--- src/rtl/lsu_pkg.sv ---
// rtl/lsu_pkg.sv - shared types, funct3 codes and lane helpers for the LSU memory stage
package lsu_pkg;

  typedef enum logic [1:0] {
    ST_IDLE = 2'd0,
    ST_BUSY = 2'd1,
    ST_DONE = 2'd2
  } lsu_state_t;

  localparam logic [2:0] F3_B  = 3'b000;
  localparam logic [2:0] F3_H  = 3'b001;
  localparam logic [2:0] F3_W  = 3'b010;
  localparam logic [2:0] F3_BU = 3'b100;
  localparam logic [2:0] F3_HU = 3'b101;

  // Byte-enable pattern for an access of the given size at an already-aligned offset.
  function automatic logic [3:0] lane_mask(input logic [1:0] size, input logic [1:0] addr_lo);
    logic [3:0] m;
    case (size)
      2'b00:   m = 4'b0001 << addr_lo;
      2'b01:   m = addr_lo[1] ? 4'b1100 : 4'b0011;
      2'b10:   m = 4'b1111;
      default: m = 4'b0000;
    endcase
    return m;
  endfunction

endpackage

--- src/rtl/lsu_load_align.sv ---
// rtl/lsu_load_align.sv - selects the addressed lane(s) of a read word and sign/zero extends
module lsu_load_align
  import lsu_pkg::*;
(
  input  logic [31:0] rdata,
  input  logic [1:0]  addr_lo,
  input  logic [2:0]  funct3,
  output logic [31:0] data
);

  logic [7:0]  lane_b;
  logic [15:0] lane_h;

  always_comb begin
    case (addr_lo)
      2'd0:    lane_b = rdata[7:0];
      2'd1:    lane_b = rdata[15:8];
      2'd2:    lane_b = rdata[23:16];
      default: lane_b = rdata[31:24];
    endcase
    lane_h = addr_lo[1] ? rdata[31:16] : rdata[15:0];
    case (funct3)
      F3_B:    data = {{24{lane_b[7]}}, lane_b};
      F3_H:    data = {{16{lane_h[15]}}, lane_h};
      F3_BU:   data = {24'b0, lane_b};
      F3_HU:   data = {16'b0, lane_h};
      default: data = rdata;
    endcase
  end

endmodule

--- src/rtl/lsu_mem_stage.sv ---
// rtl/lsu_mem_stage.sv - M-stage load/store unit with a stalling single-outstanding memory handshake
// Optional misaligned-access trap: define LSU_MISALIGN_TRAP_EN.
module lsu_mem_stage
  import lsu_pkg::*;
#(
  parameter int DATA_WIDTH = 32
) (
  input  logic                  clk,
  input  logic                  rst,
  input  logic                  memread_m,
  input  logic                  memwrite_m,
  input  logic [2:0]            funct3_m,
  input  logic [DATA_WIDTH-1:0] aluresult_m,
  input  logic [DATA_WIDTH-1:0] writedata_m,
  output logic [DATA_WIDTH-1:0] readdata_m,
  output logic                  stall_m,
  output logic                  dmem_req,
  output logic                  dmem_we,
  output logic [DATA_WIDTH-1:0] dmem_addr,
  output logic [DATA_WIDTH-1:0] dmem_wdata,
  output logic [3:0]            dmem_be,
  input  logic [DATA_WIDTH-1:0] dmem_rdata,
`ifdef LSU_MISALIGN_TRAP_EN
  output logic                  misalign_m,
`endif
  input  logic                  dmem_ack
);

  lsu_state_t            state;
  logic                  is_op;
  logic                  legal_size;
  logic                  misaligned;
  logic                  start;
  logic [1:0]            size;
  logic [1:0]            lo_aligned;
  logic [DATA_WIDTH-1:0] wdata_rep;
  logic [DATA_WIDTH-1:0] load_data;
  logic [DATA_WIDTH-1:0] addr_q;
  logic [DATA_WIDTH-1:0] wdata_q;
  logic [3:0]            be_q;
  logic                  we_q;
  logic [2:0]            f3_q;
  logic [1:0]            lo_q;

  // Low address bits are forced to natural alignment; only matters when the trap is disabled.
  always_comb begin
    size       = funct3_m[1:0];
    is_op      = memread_m | memwrite_m;
    legal_size = (size != 2'b11);
    case (size)
      2'b01:   lo_aligned = {aluresult_m[1], 1'b0};
      2'b10:   lo_aligned = 2'b00;
      default: lo_aligned = aluresult_m[1:0];
    endcase
    case (size)
      2'b00:   wdata_rep = {4{writedata_m[7:0]}};
      2'b01:   wdata_rep = {2{writedata_m[15:0]}};
      default: wdata_rep = writedata_m;
    endcase
  end

`ifdef LSU_MISALIGN_TRAP_EN
  logic trap;
  assign misaligned = ((size == 2'b01) && aluresult_m[0]) ||
                      ((size == 2'b10) && (aluresult_m[1:0] != 2'b00));
  assign trap       = (state == ST_IDLE) && is_op && legal_size && misaligned;
`else
  assign misaligned = 1'b0;
`endif

  assign start      = (state == ST_IDLE) && is_op && legal_size && !misaligned;
  assign stall_m    = start || (state == ST_BUSY);
  assign dmem_req   = (state == ST_BUSY);
  assign dmem_we    = dmem_req && we_q;
  assign dmem_be    = dmem_req ? be_q : 4'b0000;
  assign dmem_addr  = addr_q;
  assign dmem_wdata = wdata_q;

  lsu_load_align u_load_align (
    .rdata   (dmem_rdata),
    .addr_lo (lo_q),
    .funct3  (f3_q),
    .data    (load_data)
  );

  always_ff @(posedge clk or posedge rst) begin
    if (rst) begin
      state      <= ST_IDLE;
      addr_q     <= '0;
      wdata_q    <= '0;
      be_q       <= 4'b0000;
      we_q       <= 1'b0;
      f3_q       <= 3'b000;
      lo_q       <= 2'b00;
      readdata_m <= '0;
`ifdef LSU_MISALIGN_TRAP_EN
      misalign_m <= 1'b0;
`endif
    end else begin
      case (state)
        ST_IDLE: begin
          if (start) begin
            addr_q  <= {aluresult_m[DATA_WIDTH-1:2], 2'b00};
            wdata_q <= wdata_rep;
            be_q    <= lane_mask(size, lo_aligned);
            we_q    <= memwrite_m;
            f3_q    <= funct3_m;
            lo_q    <= lo_aligned;
            state   <= ST_BUSY;
          end
        end
        ST_BUSY: begin
          if (dmem_ack) begin
            readdata_m <= we_q ? '0 : load_data;
            state      <= ST_DONE;
          end
        end
        ST_DONE: state <= ST_IDLE;
        default: state <= ST_IDLE;
      endcase
`ifdef LSU_MISALIGN_TRAP_EN
      misalign_m <= trap;
      if (trap) readdata_m <= '0;
`endif
    end
  end

endmodule

--- config.mk ---
export PLATFORM = ihp-sg13g2
export DESIGN_NAME = lsu_mem_stage
export DESIGN_NICKNAME = d
export VERILOG_FILES = /design/src/rtl/lsu_pkg.sv /design/src/rtl/lsu_load_align.sv /design/src/rtl/lsu_mem_stage.sv
export SDC_FILE = /design/constraint.sdc
export NUM_CORES = 1
export LEC_CHECK = 0
export BUFFER_PORTS_ARGS = -buffer_cell sg13g2_buf_1
export CORE_MARGIN = 17
export CORE_UTILIZATION = 47
export CTS_CLUSTER_DIAMETER = 60
export DETAILED_ROUTE_END_ITERATION = 10
export PLACE_DENSITY_LB_ADDON = 0.15
export SLEW_MARGIN = 30
export SYNTH_ARGS = -nofsm -noshare
export SYNTH_HDL_FRONTEND = slang
export SYNTH_HIERARCHICAL = 1
export SYNTH_SLANG_ARGS = --single-unit
--- constraint.sdc ---
create_clock -name clk -period 1.9 [get_ports clk]
set_input_delay 0 -clock clk [delete_from_list [all_inputs] [get_ports clk]]
set_output_delay 0 -clock clk [all_outputs]
set_load 0.01 [all_outputs]
==> results.yml, run 1 <==
placement:
  io_buffers: 204
  post-dp-hpwl_um: 18950
  gp_congestion: 0.5340
  dp_slack_ns: 0.5368
worst_setup_path:
  path_max_fanout: 8
  ff2ff_path_depth: 7
  r2r_end: "readdata_m[1]"
  cp-startpoint: "lo_q[0]"
  worstSetupEndpoint: "readdata_m[1]"
  critPathArrivalTime_ns: 1.58
  r2r_start: "lo_q[0]"
  r2r_slack_ns: 0.49
  end_kind: "register"
  crit_type: "reg2reg"
  critical_path.startpoint_type: "register"
  required_ns: 2.07
drt:
  vias_per_cell: 5.830
  drc_errors: 0
  post_drt_wl_per_cell_um: 28.16
  drt_iter0_drc: 234
  drt-pass1-iter-count: 4
  routed_wl_um: 24220
  vias: 5014
  detail-route-antenna-nets: 0
power:
  p_comb_share_pct: 31.6
  switchingPower_mw: 2.661
  p_per_area_nw_per_um2: 746.5
  p_sw_share_pct: 27.24
  p_int_mw: 7.109
  p_leak_nw: 579.7
  vdd_drop_max_mv: 6.805
  total_power_mw: 9.770
  p_seq_share_pct: 48.7
  clockPowerShare_pct: 19.6
clock_network:
  clk_pin_slew_worst_paths_ns: 0.03
  cts_max_path_buffers: 2
  cts_tree: "done"
  clk_latency_ns: 0.30
  cts_setup_buffers: 0
  cts_sinks: 106
  cts_max_level: 4
  cts_made_buffers: 17
  cts_root_buf: "buf_8"
  cts_resized: 0
layout:
  fin_nets: 960
  area_growth_pct: 31.46
  drive_gt1_share_pct: 3.372
  diodes: 0
global_routing:
  grt_pass1_wl_um: 37040
  grt_max_degree: 17
  grtUsagemetal4_pct: 0.4646
  grt_usage_pct: 10.10
  top_usage_layer: "Metal2"
  antenna_found_initial: 0
  gr-total-overflow: 0
  grt_pass1_vias: 5418
  use_metal2_pct: 24.83
  metal3_usage_pct: 16.10
floorplanning:
  start_util_pct: 47.81
  die_h_um: 179.5
  io_pins: 207
  coreArea_um2: 20820
  die_area_um2: 32230
  tap_cells: 0
  die_x_um: 179.5
  std_cell_rows: 38
synthesis:
  yosys_warnings: 4
  synth_area_per_cell_um2: 18.40
  synthCells: 541
  synth-seq-area-share_pct: 52.16
  synth_area_um2: 9956
  ys_ff_latch: 106
  yosysUniqueCellTypes: 31
sta:
  rsz0062_at_grt: "no"
  tns_ns: 0
  drv_fanout: 1
  finalCriticalPeriod_ns: 1.409
  hold_viol: 0
  relSlewSlack_pct: 86.05
  finalMaxSlewViolations: 0
  worst_pin_slew_ns: 0.3498
  skew_ns: 0.002988
  setup_violations: 0
  final.setup.worst_slack_ns: 0.4912
  fin_crit_sh_pct: 74.15
  whs_ns: 0.01440
  fmax_ghz: 0.7098
outcome:
  violations: "max-fanout violations"
  outcome: "finished with violations"
hold_path:
  holdCritPathClass: "in2reg"
flow_run:
  cap_violations: 0
power groups by stage:
stage / Combinational, mW / Clock, mW / Sequential, mW
2_1_floorplan: 1.98 / 0 / 4.90
3_3_place_gp: 2.99 / 0 / 4.77
3_5_place_dp: 3.03 / 0 / 4.79
4_1_cts: 3.11 / 1.95 / 4.77
5_1_grt: 3.42 / 2.03 / 4.85
6_report: 3.09 / 1.92 / 4.76
worst min-delay path by stage:
| stage | cells after the start | to | slack (ns) | startpoint |
|---|---|---|---|---|
| final | 3 | dmem_wdata[10] | 0.01 | writedata_m[10] |
| after global routing | 3 | dmem_wdata[12] | 0.008 | writedata_m[12] |
| after CTS | 4 | dmem_wdata[30] | 0.004 | writedata_m[14] |
| after detailed placement | 2 | state[0] | 0.18 | dmem_ack |
| after global placement | 2 | state[0] | 0.18 | dmem_ack |
| after floorplan | 1 | state[0] | 0.08 | dmem_ack |
sequential cells by signal, summed over array words and instances, names as in the netlist:
register and flops:
readdata_m 32, state 2, lo_q 2, be_q 4
f3_q 3, we_q 1, dmem_addr 30, dmem_wdata 32
synth_stat cells:
cell	n	area (µm²)
nor4_1	2	21.77
and2_1	4	36.29
buf_2	8	72.58
nor3_1	2	18.14
buf_16	2	90.72
inv_1	14	76.20
nor2b_2	2	25.40
buf_8	9	212.3
nor2_2	1	10.89
nand2b_1	47	426.4
o21ai_1	82	743.9
nor2_1	32	232.2
a21oi_1	10	90.72
a21o_1	2	25.40
or3_1	1	12.70
dfrbpq_1	106	5193
nor3_2	1	16.33
or4_1	8	116.1
buf_4	12	174.2
nand2_1	56	406.4
buf_1	12	87.09
tielo	1	7.258
or2_2	1	10.89
nor2b_1	12	108.9
nand3_1	8	72.58
a21oi_2	1	14.52
a22oi_1	26	282.1
nand2b_2	1	14.52
mux2_1	66	1198
a221oi_1	9	130.6
or2_1	3	27.22
cell type report:
class                           count  area, µm²
Fill cell                        1052       7735
Multi-Input combinational cell    377       4042
Clock inverter                      6      32.66
Inverter                           14      78.02
Timing Repair Buffer              338       2977
Sequential cell                   106       5193
Clock buffer                       17      749.3
Tie cell                            2      14.52
worst max-delay path: stages, from the launching register on:
cell      delay (ns)
dfrbpq_1        0.22
buf_1           0.21
nor2b_2         0.21
o21ai_1         0.21
nor2b_1         0.12
nor3_1          0.12
nand2b_1        0.09
o21ai_1         0.09
per-stage QoR:
step	area, µm²	util (%)	instances
finish	13090	62.85	860
global route	13090	62.85	860
CTS	13090	62.85	860
detailed placement	11370	54.63	780
global placement	11370	54.63	780
floorplan	9965	-	542
layer usage:
layer	wire length, µm	vias up
Metal5	0	-
Metal3	10650	139
Metal4	993	0
Metal2	12570	2288
Metal1	-	2587
kinds of logic (layout without fill, tap and decap cells):
logic type / count (synthesis) / after routing / share of synthesized area [%]
compound gates: 130 / 130 / 12.93
buf+inv: 57 / 375 / 7.163
flops: 106 / 106 / 52.16
mux: 66 / 66 / 12.03
other cells: 1 / 2 / 0.07291
simple gates: 181 / 181 / 15.64
cells in the final DEF (no fill, tap or decap), drive strengths merged:
| cell | n |
|---|---|
| dlygate4sd3 | 57 |
| nor2 | 33 |
| a21o | 2 |
| tielo | 2 |
| mux2 | 66 |
| nand2b | 48 |
| a221oi | 9 |
| dfrbpq | 106 |
| or2 | 4 |
| or4 | 8 |
| nor2b | 14 |
| and2 | 4 |
| buf | 298 |
| or3 | 1 |
| o21ai | 82 |
| nor4 | 2 |
| inv | 20 |
| a21oi | 11 |
| nand3 | 8 |
| a22oi | 26 |
| nand2 | 56 |
| nor3 | 3 |
repair_timing:
action | 4_1_cts | 5_1_grt
hold buffers | 57 | 0
endpoints found under the setup margin | 0 | 0
hold endpoints to repair | 63 | 0
Power figures use the tool's default switching activity.
==> inputs of run 2 (changes only) <==
--- a/config.mk
+++ b/config.mk
@@ -7,7 +7,7 @@
 export LEC_CHECK = 0
 export BUFFER_PORTS_ARGS = -buffer_cell sg13g2_buf_1
 export CORE_MARGIN = 17
-export CORE_UTILIZATION = 47
+export CORE_UTILIZATION = 52
 export CTS_CLUSTER_DIAMETER = 60
 export DETAILED_ROUTE_END_ITERATION = 10
 export PLACE_DENSITY_LB_ADDON = 0.15
==> constraint.sdc (replaced) <==
create_clock -name clk -period 1.4 [get_ports clk]
set_input_delay 0 -clock clk [delete_from_list [all_inputs] [get_ports clk]]
set_output_delay 0 -clock clk [all_outputs]
set_load 0.01 [all_outputs]
==> run 2 against run 1 <==
Against the previous run: maximum frequency up 4.9%; clock skew up 0.0043 ns; global-route usage up 1.1 points; cell count up 4.7%; first-iteration DRC count up 80%; register-to-register slack worse by 0.43 ns; flip-flop and latch count unchanged; the flow still finishes with violations (max-fanout violations); critical path type unchanged; largest cell class unchanged.
==> results.yml, run 2 (synthesis gave the netlist of run 1 again) <==
worst_setup_path:
  required_ns: 1.62
  cpPeakStageDelay_ns: 0.41
  cpMostUsedCell: "nor2_1"
  critPathArrivalTime_ns: 1.56
  critical_path.startpoint_type: "register"
  crit_chain: "or2_1 > nor2_1 > buf_4 > nor2_1 > a221oi_1 > dlygate4sd3_1"
  path_max_fanout: 8
  critPathSlowestCell: "dlygate4sd3_1"
  end_kind: "register"
  crit_type: "reg2reg"
power:
  p_leak_nw: 443.8
  vdd_drop_max_mv: 12.18
  p_per_area_nw_per_um2: 938.8
drt:
  vias_per_cell: 5.824
  detail-route-antenna-nets: 0
  vias: 5242
  routed_wl_um: 24540
  drc_errors: 0
  drt_iter0_drc: 421
  drt-pass1-iter-count: 4
  post_drt_wl_per_cell_um: 27.27
layout:
  seqCellArea_um2: 5193
  multiInputGateArea_um2: 4042
  layout_commonest_cell: "buf_1"
  layout_common_cells: "buf_1 (274), dfrbpq_1 (106), dlygate4sd3_1 (88)"
  final_cells: 900
  area_growth_pct: 34.14
  drive_gt1_share_pct: 4.556
  fin_nets: 1000
  diodes: 0
  stdcell_area_um2: 13350
  fill_cells: 832
global_routing:
  grt_usage_pct: 11.16
  metal3_usage_pct: 16.59
  use_metal2_pct: 29.06
  top_usage_layer: "Metal2"
  grt_max_degree: 17
  antenna_found_initial: 0
  grt_pass1_wl_um: 37850
  grtUsagemetal4_pct: 0.4620
  gr-total-overflow: 0
  grt_pass1_vias: 5598
clock_network:
  cts_made_buffers: 17
  cts_root_buf: "buf_4"
  clk_latency_ns: 0.34
  cts_tree: "done"
  clk_pin_slew_worst_paths_ns: 0.04
  cts_max_path_buffers: 2
  cts_sinks: 106
  cts_max_level: 4
placement:
  gp_congestion: 0.5432
  dp.cells: 787
  io_buffers: 204
  post-dp-hpwl_um: 18730
  placed_area_um2: 11470
hold_path:
  holdCritPathClass: "in2reg"
sta:
  finalCriticalPeriod_ns: 1.343
  finalMaxSlewViolations: 0
  drv_fanout: 1
  whs_ns: 0.01395
  setup_violations: 0
  relSlewSlack_pct: 89.04
  worst_pin_slew_ns: 0.2748
  fin_crit_sh_pct: 95.94
  hold_viol: 0
  skew_ns: 0.007325
  tns_ns: 0
  rsz0062_at_grt: "no"
  fmax_ghz: 0.7445
outcome:
  violations: "max-fanout violations"
  outcome: "finished with violations"
floorplanning:
  coreArea_um2: 18750
  tap_cells: 0
  die_x_um: 172.4
  die_h_um: 172.4
  io_pins: 207
  die_area_um2: 29710
  std_cell_rows: 36
  start_util_pct: 53.11
flow_run:
  cap_violations: 0
[run 2: area by class of cell]
class	instances	share of cell area, %
sequential	106	38.89
multi-input combinational	377	30.27
timing repair buffer	378	26.97
clock buffer	17	2.935
inverter	14	0.5842
clock inverter	6	0.2446
tie	2	0.1087
[run 2: metal layers]
layer	routed length (µm)	share of wire, %
Metal5	24	0.098
Metal4	1034	4.2
Metal3	10260	42
Metal2	13220	54
[run 2: worst paths after layout]
kind                            cells after the start              to           start  slack [ns]
worst max-delay path                                6  dmem_wdata[27]        state[0]        0.06
worst min-delay path                                5  readdata_m[10]  dmem_rdata[10]        0.01
worst max register to register                      6  dmem_wdata[27]        state[0]        0.06
worst min register to register                      2  readdata_m[13]  readdata_m[13]        0.28
max in group asynchronous                           4  dmem_wdata[11]             rst        0.98
min in group asynchronous                           3   readdata_m[7]             rst        0.04
[run 2: metrics by stage]
step                total power, mW  utilization, %  worst slack, ns
floorplan                     9.336               -           0.2644
global placement              10.53           61.18           0.2223
detailed placement            10.69           61.18           0.1590
CTS                           12.52           71.11          0.03049
global route                  13.20           71.24         0.004703
finish                        12.54           71.24          0.05684
[run 2: what timing repair did]
action | in CTS | in global routing
gates resized for setup | 0 | 3
setup buffers | 0 | 2
endpoints found under the setup margin | 0 | 4
hold endpoints to repair | 87 | 0
hold buffers | 88 | 0
[run 2: worst max-delay path: cells and delay by family (launching register included)]
kind                   cells  cell delay, ns
AOI/OAI and AO/OA          1            0.10
buffers and inverters      2            0.58
DFF                        1            0.18
and+or+nand+nor            3            0.36
[run 2: where the power goes]
group / internal, mW / switching [mW]
combinational: 2.14 / 2.31
sequential: 5.96 / 0.510
clock: 0.876 / 0.738
total: 8.98 / 3.56
